$ cat src/rtl/addsub_acc_pipe_if.sv
// Operand/result bus for addsub_acc_pipe: issue handshake, accumulator clear and result/flags.
// master = operand source and result consumer, slave = the pipeline.
interface addsub_acc_pipe_if #(
  parameter int unsigned dw = 8
);
  logic          in_valid;
  logic          in_ready;
  logic [1:0]    op;
  logic [dw-1:0] dataa;
  logic [dw-1:0] datab;
  logic          acc_clr;
  logic          out_valid;
  logic          out_ready;
  logic [dw-1:0] result;
  logic          carry;
  logic          ovf;
  logic          zero;
  logic [dw-1:0] acc;

  modport master (
    output in_valid, op, dataa, datab, acc_clr, out_ready,
    input  in_ready, out_valid, result, carry, ovf, zero, acc
  );

  modport slave (
    input  in_valid, op, dataa, datab, acc_clr, out_ready,
    output in_ready, out_valid, result, carry, ovf, zero, acc
  );
endinterface

$ cat src/rtl/addsub_acc_pipe.sv
// Two-stage add/sub pipeline with running accumulator, flags and valid/ready backpressure.
// Define ADDSUB_SAT_EN to clamp overflowing results (and accumulator) to signed max/min.
module addsub_acc_pipe #(
  parameter int unsigned dw = 8
) (
  input  logic             clk,
  input  logic             reset,
  addsub_acc_pipe_if.slave bus
);

  logic          s1_valid_q;
  logic [1:0]    s1_op_q;
  logic [dw-1:0] s1_a_q, s1_b_q;

  logic          out_valid_q;
  logic [dw-1:0] result_q;
  logic          carry_q, ovf_q, zero_q;
  logic [dw-1:0] acc_q;

  logic          en1, en2, mv2;
  logic          is_sub, ovf_c;
  logic [dw-1:0] acc_in, x, y, r_wrap, r_fin;
  logic [dw:0]   full;

  assign en2 = !out_valid_q || bus.out_ready;
  assign en1 = !s1_valid_q || en2;
  assign mv2 = s1_valid_q && en2;

  always_comb begin
    // Clear-then-op: an acc op entering S2 alongside acc_clr sees a zero accumulator.
    acc_in = bus.acc_clr ? '0 : acc_q;
    is_sub = (s1_op_q[1] == s1_op_q[0]);
    x      = s1_op_q[1] ? acc_in : s1_a_q;
    y      = s1_op_q[1] ? s1_a_q : s1_b_q;
    full   = is_sub ? ({1'b0, x} - {1'b0, y}) : ({1'b0, x} + {1'b0, y});
    r_wrap = full[dw-1:0];
    ovf_c  = (is_sub ? (x[dw-1] != y[dw-1]) : (x[dw-1] == y[dw-1])) &&
             (r_wrap[dw-1] != x[dw-1]);
    r_fin  = r_wrap;
`ifdef ADDSUB_SAT_EN
    // On overflow the true value carries the minuend's sign.
    if (ovf_c) begin
      r_fin = x[dw-1] ? {1'b1, {(dw-1){1'b0}}} : {1'b0, {(dw-1){1'b1}}};
    end
`else
    r_fin  = r_wrap;
`endif
  end

  always_ff @(posedge clk) begin
    if (reset) begin
      s1_valid_q  <= 1'b0;
      s1_op_q     <= '0;
      s1_a_q      <= '0;
      s1_b_q      <= '0;
      out_valid_q <= 1'b0;
      result_q    <= '0;
      carry_q     <= 1'b0;
      ovf_q       <= 1'b0;
      zero_q      <= 1'b0;
      acc_q       <= '0;
    end else begin
      if (en1) begin
        s1_valid_q <= bus.in_valid;
        if (bus.in_valid) begin
          s1_op_q <= bus.op;
          s1_a_q  <= bus.dataa;
          s1_b_q  <= bus.datab;
        end
      end
      if (en2) begin
        out_valid_q <= s1_valid_q;
        if (s1_valid_q) begin
          result_q <= r_fin;
          carry_q  <= full[dw];
          ovf_q    <= ovf_c;
          zero_q   <= (r_fin == '0);
        end
      end
      if (mv2 && s1_op_q[1]) begin
        acc_q <= r_fin;
      end else if (bus.acc_clr) begin
        acc_q <= '0;
      end
    end
  end

  assign bus.in_ready  = en1;
  assign bus.out_valid = out_valid_q;
  assign bus.result    = result_q;
  assign bus.carry     = carry_q;
  assign bus.ovf       = ovf_q;
  assign bus.zero      = zero_q;
  assign bus.acc       = acc_q;

endmodule

$ cat src/flat_wrapper.sv
// flat-port wrapper written by rule: the top's interface ports become plain ports
module addsub_acc_pipe_flat 
#(
  parameter int unsigned dw = 8
)
  (clk, reset, bus_in_valid, bus_op, bus_dataa, bus_datab, bus_acc_clr, bus_out_ready, bus_in_ready, bus_out_valid, bus_result, bus_carry, bus_ovf, bus_zero, bus_acc);
  addsub_acc_pipe_if #(.dw(dw)) bus_i ();
  input  logic clk;
  input  logic reset;
  input wire logic [$bits(bus_i.in_valid)-1:0] bus_in_valid;
  input wire logic [$bits(bus_i.op)-1:0] bus_op;
  input wire logic [$bits(bus_i.dataa)-1:0] bus_dataa;
  input wire logic [$bits(bus_i.datab)-1:0] bus_datab;
  input wire logic [$bits(bus_i.acc_clr)-1:0] bus_acc_clr;
  input wire logic [$bits(bus_i.out_ready)-1:0] bus_out_ready;
  output wire logic [$bits(bus_i.in_ready)-1:0] bus_in_ready;
  output wire logic [$bits(bus_i.out_valid)-1:0] bus_out_valid;
  output wire logic [$bits(bus_i.result)-1:0] bus_result;
  output wire logic [$bits(bus_i.carry)-1:0] bus_carry;
  output wire logic [$bits(bus_i.ovf)-1:0] bus_ovf;
  output wire logic [$bits(bus_i.zero)-1:0] bus_zero;
  output wire logic [$bits(bus_i.acc)-1:0] bus_acc;
  assign bus_i.in_valid = bus_in_valid;
  assign bus_i.op = bus_op;
  assign bus_i.dataa = bus_dataa;
  assign bus_i.datab = bus_datab;
  assign bus_i.acc_clr = bus_acc_clr;
  assign bus_i.out_ready = bus_out_ready;
  assign bus_in_ready = bus_i.in_ready;
  assign bus_out_valid = bus_i.out_valid;
  assign bus_result = bus_i.result;
  assign bus_carry = bus_i.carry;
  assign bus_ovf = bus_i.ovf;
  assign bus_zero = bus_i.zero;
  assign bus_acc = bus_i.acc;
  addsub_acc_pipe #(.dw(dw)) u_core (.clk(clk), .reset(reset), .bus(bus_i));
endmodule
$ cat config.mk
export PLATFORM = ihp-sg13g2
export DESIGN_NAME = addsub_acc_pipe_flat
export DESIGN_NICKNAME = d
export VERILOG_FILES = /design/src/rtl/addsub_acc_pipe_if.sv /design/src/rtl/addsub_acc_pipe.sv /design/src/flat_wrapper.sv
export SDC_FILE = /design/constraint.sdc
export NUM_CORES = 1
export LEC_CHECK = 0
export BUFFER_PORTS_ARGS = -buffer_cell sg13g2_buf_2
export CORE_MARGIN = 35
export CORE_UTILIZATION = 50
export CTS_CLUSTER_SIZE = 6
export DETAILED_ROUTE_END_ITERATION = 8
export GPL_ROUTABILITY_DRIVEN = 1
export PLACE_DENSITY_LB_ADDON = 0.15
export SLEW_MARGIN = 20
export SYNTH_ARGS = -nofsm -noshare
export SYNTH_HDL_FRONTEND = slang
export SYNTH_SLANG_ARGS = --single-unit
$ cat constraint.sdc
create_clock -name clk -period 2.9 [get_ports clk]
set_clock_uncertainty 0.2 [all_clocks]
set_input_delay 0.145 -clock clk [delete_from_list [all_inputs] [get_ports clk]]
set_output_delay 0.145 -clock clk [all_outputs]
set_load 0.01 [all_outputs]
==> metrics, run 1 <==
RSZ-0062 raised after global routing no; Total Die Area 31,400 um^2; slowest stage delay, CP 0.33 ns; core area 10,900 um^2; Placement Setup Slack 0.404 ns; Rows 27; Syn-to-layout area delta 15.3%; reg2reg start u_core.s1_op_q[1]; Arrival @ worst endpoint 2.46 ns; Yosys top cell by area dfrbpq_1; WL final 11,800 um; gr usage total 5.11%; Final period util 88.0%; top area cells in the synthesized netlist dfrbpq_1 (33%), nand2_1 (7.6%), a21oi_1 (6.2%); critical path, cell by cell buf_1 > nor2b_2 > a22oi_1 > xor2_1 > a221oi_1 > nor4_2 > nor4_2 > mux2_2 > nor4_2 > a21o_1; via/cell ratio 5.72; Remaining DRCs 0; pin count of the biggest net entering global routing 9; worst setup path start u_core.s1_op_q[1]; Vias 2,993; Iter 0 DRT Violations 159; fill cell count 633; Synth cell types 36; Max Clk Rate 0.392 GHz; gr ovfl total 0; Sink Count 39; vias in the first global route 2,982; Max Slew Vio Count 0; CP Max Fanout 8; Setup WS post-layout 0.348 ns; Min-Delay Startpoint u_core.bus.ovf; status complete, no violations; H-tree lvl count 3; Final Hold Fails 0; worst r2r dst u_core.bus.zero; Worst Setup EP u_core.bus.zero; reg2reg path depth 10; startpoint types flip-flop; VDD IR max 0.00249 V; Hold WS 0.0988 ns; routability cong. 0.491; WS Path Type flip-flop to flip-flop; most frequent cell after synthesis nand2_1; CTS resizes 0; die width 177 um; Post-Syn Instances 420; worst-margin pin slew 0.398 ns; layout cell share with drive strength beyond 1 12.2%; Power Density 203 nW/um^2; Detailed Routing Iterations Pass 1 4; commonest cells in the netlist nand2_1 (60), nor2_1 (40), a21oi_1 (39), dfrbpq_1 (39), buf_1 (20); Clock Latency Late Sink 0.24 ns; CTS buffer count 9; nets@finish 547; total power 1340 uW; first-pass GRT wire length 18,600 um; Critical Path RT 2.81 ns; Ant. Diodes 0; Hold WC Path Type flip-flop to flip-flop; Tapcell Cnt 0; number of port buffers 43; critical path's slowest cell nor4_2; relative slew slack 84.1%; Final Setup Violations 0; CTS tree built; register area share after synthesis 33.3%; Crit. End Element flip-flop; Mapped Area 5740 um^2; flops & latches, synth 39; post-synth top area share 33.3%; post-CTS setup buffers 0; Ys Warns 1; max cap viols 0; Fin Setup TNS 0 ns; CTS clk-pin slew, worst paths 0.06 ns; initial antenna violation count 0; Die Y 177 um; Final Critical Period 2.55 ns; R2R Setup Slk 0.35 ns; initial core utilization 52.5%; post-route ant nets 0; Most used DFF post-synth dfrbpq_1; syn avg cell area 13.7 um^2; WL/cell 22.6 um; CTS Buffer Depth 2; max-fanout violation count 0; DP HPWL 9410 um; Post-CTS Hold Buffers 22; I/O pins 44; CTS root buf buf_4; crit-path most repeated cell nor4_2; Pleak 0.295 uW
-- worst max-delay path: cells and delay by family (launching register included) --
kind | cells | cell delay [ns]
compound gates | 3 | 0.56
flops | 1 | 0.25
xor+xnor | 1 | 0.14
buf+inv | 1 | 0.19
simple gates | 4 | 0.84
mux | 1 | 0.26
-- metal layers --
layer / track usage, % / vias up / wire (um)
Metal5: 0 / - / 0
Metal1: - / 1628 / -
Metal4: 0.0985 / 0 / 346
Metal2: 13.4 / 1307 / 6560
Metal3: 7.57 / 58 / 4890
-- logic make-up (layout without fill, tap and decap cells) --
kind of cell | count (synthesis) | count (layout) | share of synthesized area (%)
DFF | 39 | 39 | 33.3
and+or+nand+nor | 230 | 230 | 36.8
other | 1 | 39 | 0.126
AOI/OAI and AO/OA | 74 | 74 | 12.9
buffers and inverters | 49 | 114 | 9.55
muxes | 7 | 7 | 2.24
xor gates and xnor gates | 20 | 20 | 5.06
-- flip-flops by register name, indices dropped and copies added, names as in the netlist --
| signal | cells |
|---|---|
| u_core.bus.acc | 8 |
| u_core.bus.result | 8 |
| u_core.s1_a_q | 8 |
| u_core.s1_b_q | 8 |
| u_core.s1_op_q | 2 |
| u_core.bus.carry | 1 |
| u_core.bus.out_valid | 1 |
| u_core.bus.ovf | 1 |
| u_core.bus.zero | 1 |
| u_core.s1_valid_q | 1 |
-- per-stage QoR --
stage	util [%]	area [um^2]	cells
floorplan	-	6010	458
global placement	56.0	6120	491
detailed placement	56.0	6120	491
CTS	60.6	6620	523
global route	60.6	6620	523
finish	60.6	6620	523
-- cells in the final DEF, fill, tap and decap left out, drive strengths merged, types with 16 or more instances in the layout --
| cell type | netlist | routed |
|---|---|---|
| tiehi | 1 | 39 |
| nand3 | 19 | 19 |
| nor2 | 41 | 41 |
| nor3 | 17 | 17 |
| a21oi | 39 | 39 |
| buf | 37 | 79 |
| dlygate4sd3 | 0 | 22 |
| nand2b | 16 | 16 |
| nand2 | 60 | 60 |
| dfrbpq | 39 | 39 |
| nor2b | 17 | 17 |
-- area by class of cell --
| type | instances | area (um^2) | area share (%) |
|---|---|---|---|
| Timing Repair Buffer | 92 | 947 | 14.3 |
| Clock buffer | 9 | 131 | 1.97 |
| Sequential cell | 39 | 1910 | 28.9 |
| Inverter | 12 | 67.1 | 1.01 |
| Multi-Input combinational cell | 331 | 3270 | 49.5 |
| Tie cell | 39 | 283 | 4.28 |
| Clock inverter | 1 | 5.44 | 0.0823 |
-- power by group --
part	switching (uW)	internal, uW
registers	17.0	761
logic	172	144
clock network	133	115
-- how the worst min path moves through the flow --
stage	endpoint	depth (start not counted)
CTS	u_core.bus.result[6]	2
detailed placement	u_core.bus.result[0]	2
floorplan	u_core.s1_valid_q	2
global route	u_core.bus.result[6]	2
finish	u_core.bus.ovf	2
global placement	u_core.bus.ovf	2
Power figures use the tool's default switching activity.
==> run 2, diff against run 1 <==
--- a/config.mk
+++ b/config.mk
@@ -5,7 +5,7 @@
 export SDC_FILE = /design/constraint.sdc
 export NUM_CORES = 1
 export LEC_CHECK = 0
-export BUFFER_PORTS_ARGS = -buffer_cell sg13g2_buf_2
+export BUFFER_PORTS_ARGS = -buffer_cell sg13g2_buf_1
 export CORE_MARGIN = 35
 export CORE_UTILIZATION = 50
 export CTS_CLUSTER_SIZE = 6
==> run 2 against run 1 <==
  * Combinational power is 3% lower
  * Die area did not move
  * Count of clock-buffer cells in the layout unchanged
  * Worst hold slack gained 0.0047 ns
  * Core utilization down 0.73 points
  * Clock power fell by 5%
  * Sequential share of layout area rose by 0.35 points
  * Global-route usage about the same
==> metrics, run 2 (synthesized netlist as in run 1, its figures left out) <==
final core utilization 59.8% (-0.73 points); post-route ant nets 0 (unchanged); status complete, no violations; Final period util 87.8% (-0.16 points); WL final 11,700 um (-1.0%); most frequent cells in the layout buf_1 (70), nand2_1 (60), nor2_1 (40); Remaining DRCs 0 (unchanged); Max Slew Vio Count 0 (unchanged); Worst Setup EP u_core.bus.zero; reg2reg start u_core.s1_op_q[1]; CTS tree built; vias in the first global route 3,126 (+4.8%); CTS Buffer Depth 2 (unchanged); gr usage total 5.12% (+0.0093 points); Ant. Diodes 0 (unchanged); number of port buffers 43 (unchanged); startpoint types input port; DP HPWL 9400 um (-0.12%); gr ovfl total 0 (unchanged); worst-margin pin slew 0.374 ns (-0.0244 ns); Tapcell Cnt 0 (unchanged); layout cell share with drive strength beyond 1 3.82% (-8.4 points); Fin Setup TNS 0 ns (unchanged); Die Y 177 um (unchanged); Syn-to-layout area delta 13.9%; reg2reg path depth 11 (+1); Final Critical Period 2.55 ns (-0.00453 ns); Critical Path RT 2.81 ns (about the same); R2R Setup Slk 0.38 ns (+0.03 ns); RSZ-0062 raised after global routing no; core area 10,900 um^2 (unchanged); nets@finish 547 (unchanged); Rows 27 (unchanged); VDD IR max 0.00197 V (-21%); Vias 3,087 (+3.1%); worst setup path start bus_acc_clr; CTS buffer count 9 (unchanged); CP Max Fanout 8 (unchanged); Clock Latency Late Sink 0.24 ns (about the same); CTS clk-pin slew, worst paths 0.04 ns (-0.02 ns); max cap viols 0 (unchanged); Final Setup Violations 0 (unchanged); initial core utilization 52.5% (unchanged); Post-CTS Hold Buffers 22 (unchanged); worst r2r dst u_core.bus.zero; CTS root buf buf_4; Iter 0 DRT Violations 117 (-26%); Power Density 202 nW/um^2 (-0.29%); Sink Count 39 (unchanged); Max Clk Rate 0.393 GHz (+0.18%); Min-Delay Startpoint u_core.bus.carry; WS Path Type input port to flip-flop; Total Die Area 31,400 um^2 (unchanged); initial antenna violation count 0 (unchanged); WL/cell 22.3 um (-1.0%); post-CTS setup buffers 0 (unchanged); max-fanout violation count 0 (unchanged); pin count of the biggest net entering global routing 9 (unchanged); via/cell ratio 5.90 (+3.1%); die width 177 um (unchanged); Arrival @ worst endpoint 2.46 ns (about the same); routability cong. 0.491 (about the same); Pleak 0.294 uW (about the same); commonest non-fill, non-tap cell in the layout buf_1; Hold WC Path Type flip-flop to flip-flop; relative slew slack 85.1% (+0.97 points); Detailed Routing Iterations Pass 1 4 (unchanged); Final Hold Fails 0 (unchanged); first-pass GRT wire length 18,900 um (+1.6%); Crit. End Element flip-flop; H-tree lvl count 3 (unchanged); CTS resizes 0 (unchanged); I/O pins 44 (unchanged)
-- run 2: cell types whose count changed in the layout (fill, tap and decap cells not counted) --
cell   previous run  this run
buf_1            26        70
buf_2            44         0
-- run 2: metal layers --
| metal | vias to the layer above | wire length [um] | share of wire [%] | global-route usage (%) |
|---|---|---|---|---|
| Metal1 | 1635 | - | - | - |
| Metal2 | 1372 | 6350 | 54 | 13.2 |
| Metal3 | 80 | 4890 | 42 | 7.79 |
| Metal4 | 0 | 436 | 3.7 | 0.0704 |
| Metal5 | - | 0 | 0 | 0 |
-- run 2: power breakdown --
| part | internal [uW] | switching (uW) |
|---|---|---|
| clock network | 115 | 120 |
| registers | 762 | 17.4 |
| logic | 137 | 170 |
-- run 2: layout make-up --
cell class | count | area (um^2)
clock buffer | 9 | 131
clock inverter | 1 | 5.44
fill | 642 | 4390
inverter | 12 | 67.1
multi-input combinational | 331 | 3270
sequential | 39 | 1910
tie | 39 | 283
timing repair buffer | 92 | 867
-- run 2: through the flow --
step | cell area [um^2] | total power (uW) | worst slack (ns) | hold WS (ns) | std cells
2_1_floorplan | 6010 | 1030 | 0.750 | 0.0483 | 458
3_3_place_gp | 6040 | 1070 | 0.516 | 0.0849 | 491
3_5_place_dp | 6040 | 1080 | 0.391 | 0.0939 | 491
4_1_cts | 6540 | 1330 | 0.337 | 0.107 | 523
5_1_grt | 6540 | 1390 | 0.181 | 0.131 | 523
6_report | 6540 | 1320 | 0.352 | 0.103 | 523
-- run 2: how the worst min path moves through the flow --
stage	slack (ns)	to	depth (start not counted)
after floorplan	0.05	u_core.s1_valid_q	2
final	0.10	u_core.bus.carry	2
after global placement	0.08	u_core.bus.ovf	2
after CTS	0.11	u_core.bus.carry	2
after global routing	0.13	u_core.bus.ovf	2
after detailed placement	0.09	u_core.bus.carry	2
-- run 2: worst max-delay path, cell delays in order --
cell	delay [ns]
dlygate4sd3_1	0.35
buf_1	0.09
buf_1	0.19
nor2b_1	0.10
a21oi_1	0.16
inv_1	0.10
a221oi_1	0.30
nor4_2	0.12
nor4_2	0.30
mux2_2	0.25
nor4_2	0.19
a21o_1	0.15
==> run 3, diff against run 2 <==
--- a/config.mk
+++ b/config.mk
@@ -6,7 +6,7 @@
 export NUM_CORES = 1
 export LEC_CHECK = 0
 export BUFFER_PORTS_ARGS = -buffer_cell sg13g2_buf_1
-export CORE_MARGIN = 35
+export CAP_MARGIN = 20
 export CORE_UTILIZATION = 50
 export CTS_CLUSTER_SIZE = 6
 export DETAILED_ROUTE_END_ITERATION = 8
==> constraint.sdc (replaced) <==
create_clock -name clk -period 2.1 [get_ports clk]
set_clock_uncertainty 0.2 [all_clocks]
set_input_delay 0.105 -clock clk [delete_from_list [all_inputs] [get_ports clk]]
set_output_delay 0.105 -clock clk [all_outputs]
set_load 0.01 [all_outputs]
==> run 3 against run 2 <==
  * The run now ends with negative setup slack unresolved
  * Largest cell class unchanged
  * Die area fell by 36%
  * Final area rose by 9.7%
  * Sequential cell count did not move
  * Combinational power rose by 65%
  * Sequential share of layout area fell by 2.5 points
==> metrics, run 3 (synthesized netlist as in run 1, its figures left out) <==
status finished, violations left; violated checks negative setup slack; initial antenna violation count 0 (unchanged); Min-Delay Startpoint u_core.bus.result[6]; CTS tree built; reg2reg start u_core.s1_b_q[0]; Detailed Routing Iterations Pass 1 4 (unchanged); Sw Share 23.9% (+0.59 points); worst-margin pin slew 0.317 ns (-0.0569 ns); Crit. End Element flip-flop; Rows 27 (unchanged); Final period util 101%; critical path's slowest cell or4_1; Hold WC Path Type flip-flop to flip-flop; VDD IR max 0.00220 V (+11%); CP Buf/Inv Count 2 (-2); Max Clk Rate 0.473 GHz; Flop pwr share 56.2% (-2.7 points); Die Y 142 um (-20%); RSZ-0062 raised after global routing yes; worst setup path start u_core.s1_b_q[0]; vias in the first global route 3,317 (+6.1%); crit-path most repeated cell nor4_2; CTS Buffer Depth 2 (unchanged); die width 142 um (-20%); H-tree lvl count 3 (unchanged); WL/cell 20.4 um (-8.6%); Comb pwr share 26.5% (+3.2 points); post-route ant nets 0 (unchanged); most frequent cells in the layout buf_1 (121), nand2_1 (60), nor2_1 (39), tiehi (39), a21oi_1 (37); Pint 1450 uW (+43%); Power Density 266 nW/um^2 (+32%); routability cong. 0.473 (-3.5%); first-pass GRT wire length 19,300 um (+2.0%); Pleak 0.260 uW (-12%); final core utilization 65.9% (+6.1 points); I/O pins 44 (unchanged); Cell Count, Final, Fillers Out 590 (+13%); slowest stage delay, CP 0.28 ns (-0.07 ns); Final Hold Fails 0 (unchanged); Sink Count 39 (unchanged); Final Setup Violations 2 (+2); Ant. Diodes 0 (unchanged); WL final 12,000 um (+3.1%); Remaining DRCs 0 (unchanged); relative slew slack 87.4% (+2.3 points); Clk pwr share 17.2% (-0.6 points); Clock Latency Late Sink 0.22 ns (-0.02 ns); number of port buffers 43 (unchanged); max cap viols 0 (unchanged); pin count of the biggest net entering global routing 9 (unchanged); layout cell share with drive strength beyond 1 7.63% (+3.8 points); Total Die Area 20,200 um^2 (-36%); Syn-to-layout area delta 24.9%; CTS root buf buf_4; gr ovfl total 0 (unchanged); Final Critical Period 2.11 ns; CTS buffer count 9 (unchanged); max-fanout violation count 0 (unchanged); core area 10,900 um^2 (-0.45%); CP Max Fanout 5 (-3); Critical Path RT 2.00 ns (-0.81 ns); sw power 455 uW (+48%); nets@finish 614 (+12%); via/cell ratio 5.67 (-4.0%); Max Slew Vio Count 0 (unchanged); Arrival @ worst endpoint 2.02 ns (-0.44 ns); gr usage total 8.25% (+3.1 points); Setup WS post-layout -0.0133 ns (-0.366 ns); WS Path Type flip-flop to flip-flop; commonest non-fill, non-tap cell in the layout buf_1; DP HPWL 9360 um (-0.37%); critical path, cell by cell or4_1 > buf_1 > a221oi_1 > and3_2 > nor4_2 > nor4_2 > buf_2 > o21ai_1 > nor4_2 > a21o_1; initial core utilization 52.8% (+0.24 points); startpoint types flip-flop; Tapcell Cnt 0 (unchanged); DP Cell Count 535 (+9.0%); Worst path top cell family by delay simple AND/OR/NAND/NOR gates; Iter 0 DRT Violations 272 (+130%); CTS clk-pin slew, worst paths 0.05 ns (about the same); Vias 3,344 (+8.3%)
run 3: stage by stage:
stage | setup slack, ns | power, uW | hold WS (ns) | TNS [ns] | instance area, um^2
floorplan | -0.0183 | 1430 | 0.00829 | -0.0183 | 6040
global placement | -0.0469 | 1510 | 0.0695 | -0.0663 | 6420
detailed placement | -0.0657 | 1530 | 0.0737 | -0.122 | 6420
CTS | 0.00283 | 1890 | 0.0875 | 0 | 6970
global route | -0.134 | 2010 | 0.119 | -0.713 | 7170
finish | -0.0133 | 1910 | 0.0974 | -0.0219 | 7170
run 3: power by group through the flow:
stage	Clock, uW	Combinational (uW)	Sequential, uW
finish	329	506	1070
global route	370	560	1080
CTS	341	473	1070
detailed placement	0	442	1080
global placement	0	432	1080
floorplan	0	348	1080
run 3: worst paths after layout:
path,endpoint,slack [ns],cells after the start
hold reg to reg,u_core.bus.result[6],0.1,2
setup / recovery,u_core.bus.zero,-0.01,10
hold / removal,u_core.bus.result[6],0.1,2
setup reg to reg,u_core.bus.zero,-0.01,10
run 3: per-layer routing:
layer / vias up / global-route usage [%] / wire length [um]
Metal5: - / 0 / 34
Metal4: 7 / 0.0923 / 531
Metal3: 97 / 12.5 / 4850
Metal2: 1469 / 21.4 / 6620
Metal1: 1771 / - / -
run 3: final cells by class:
class / count / area (um^2)
Multi-Input combinational cell: 331 / 3300
Clock inverter: 1 / 5.44
Inverter: 12 / 68.9
Tie cell: 39 / 283
Clock buffer: 9 / 131
Timing Repair Buffer: 159 / 1460
Sequential cell: 39 / 1920
Fill cell: 610 / 3710
run 3: tightest hold or removal path: stages, from the launching register on:
cell      delay, ns
dfrbpq_1       0.18
nand2_1        0.04
a21oi_1        0.05
run 3: timing repair:
item / in CTS / in global routing
hold buffers: 24 / 0
hold endpoints to repair: 25 / 0
setup buffers: 2 / 19
pin swaps: 3 / 18
gates resized for setup: 5 / 14
endpoints found under the setup margin: 5 / 9
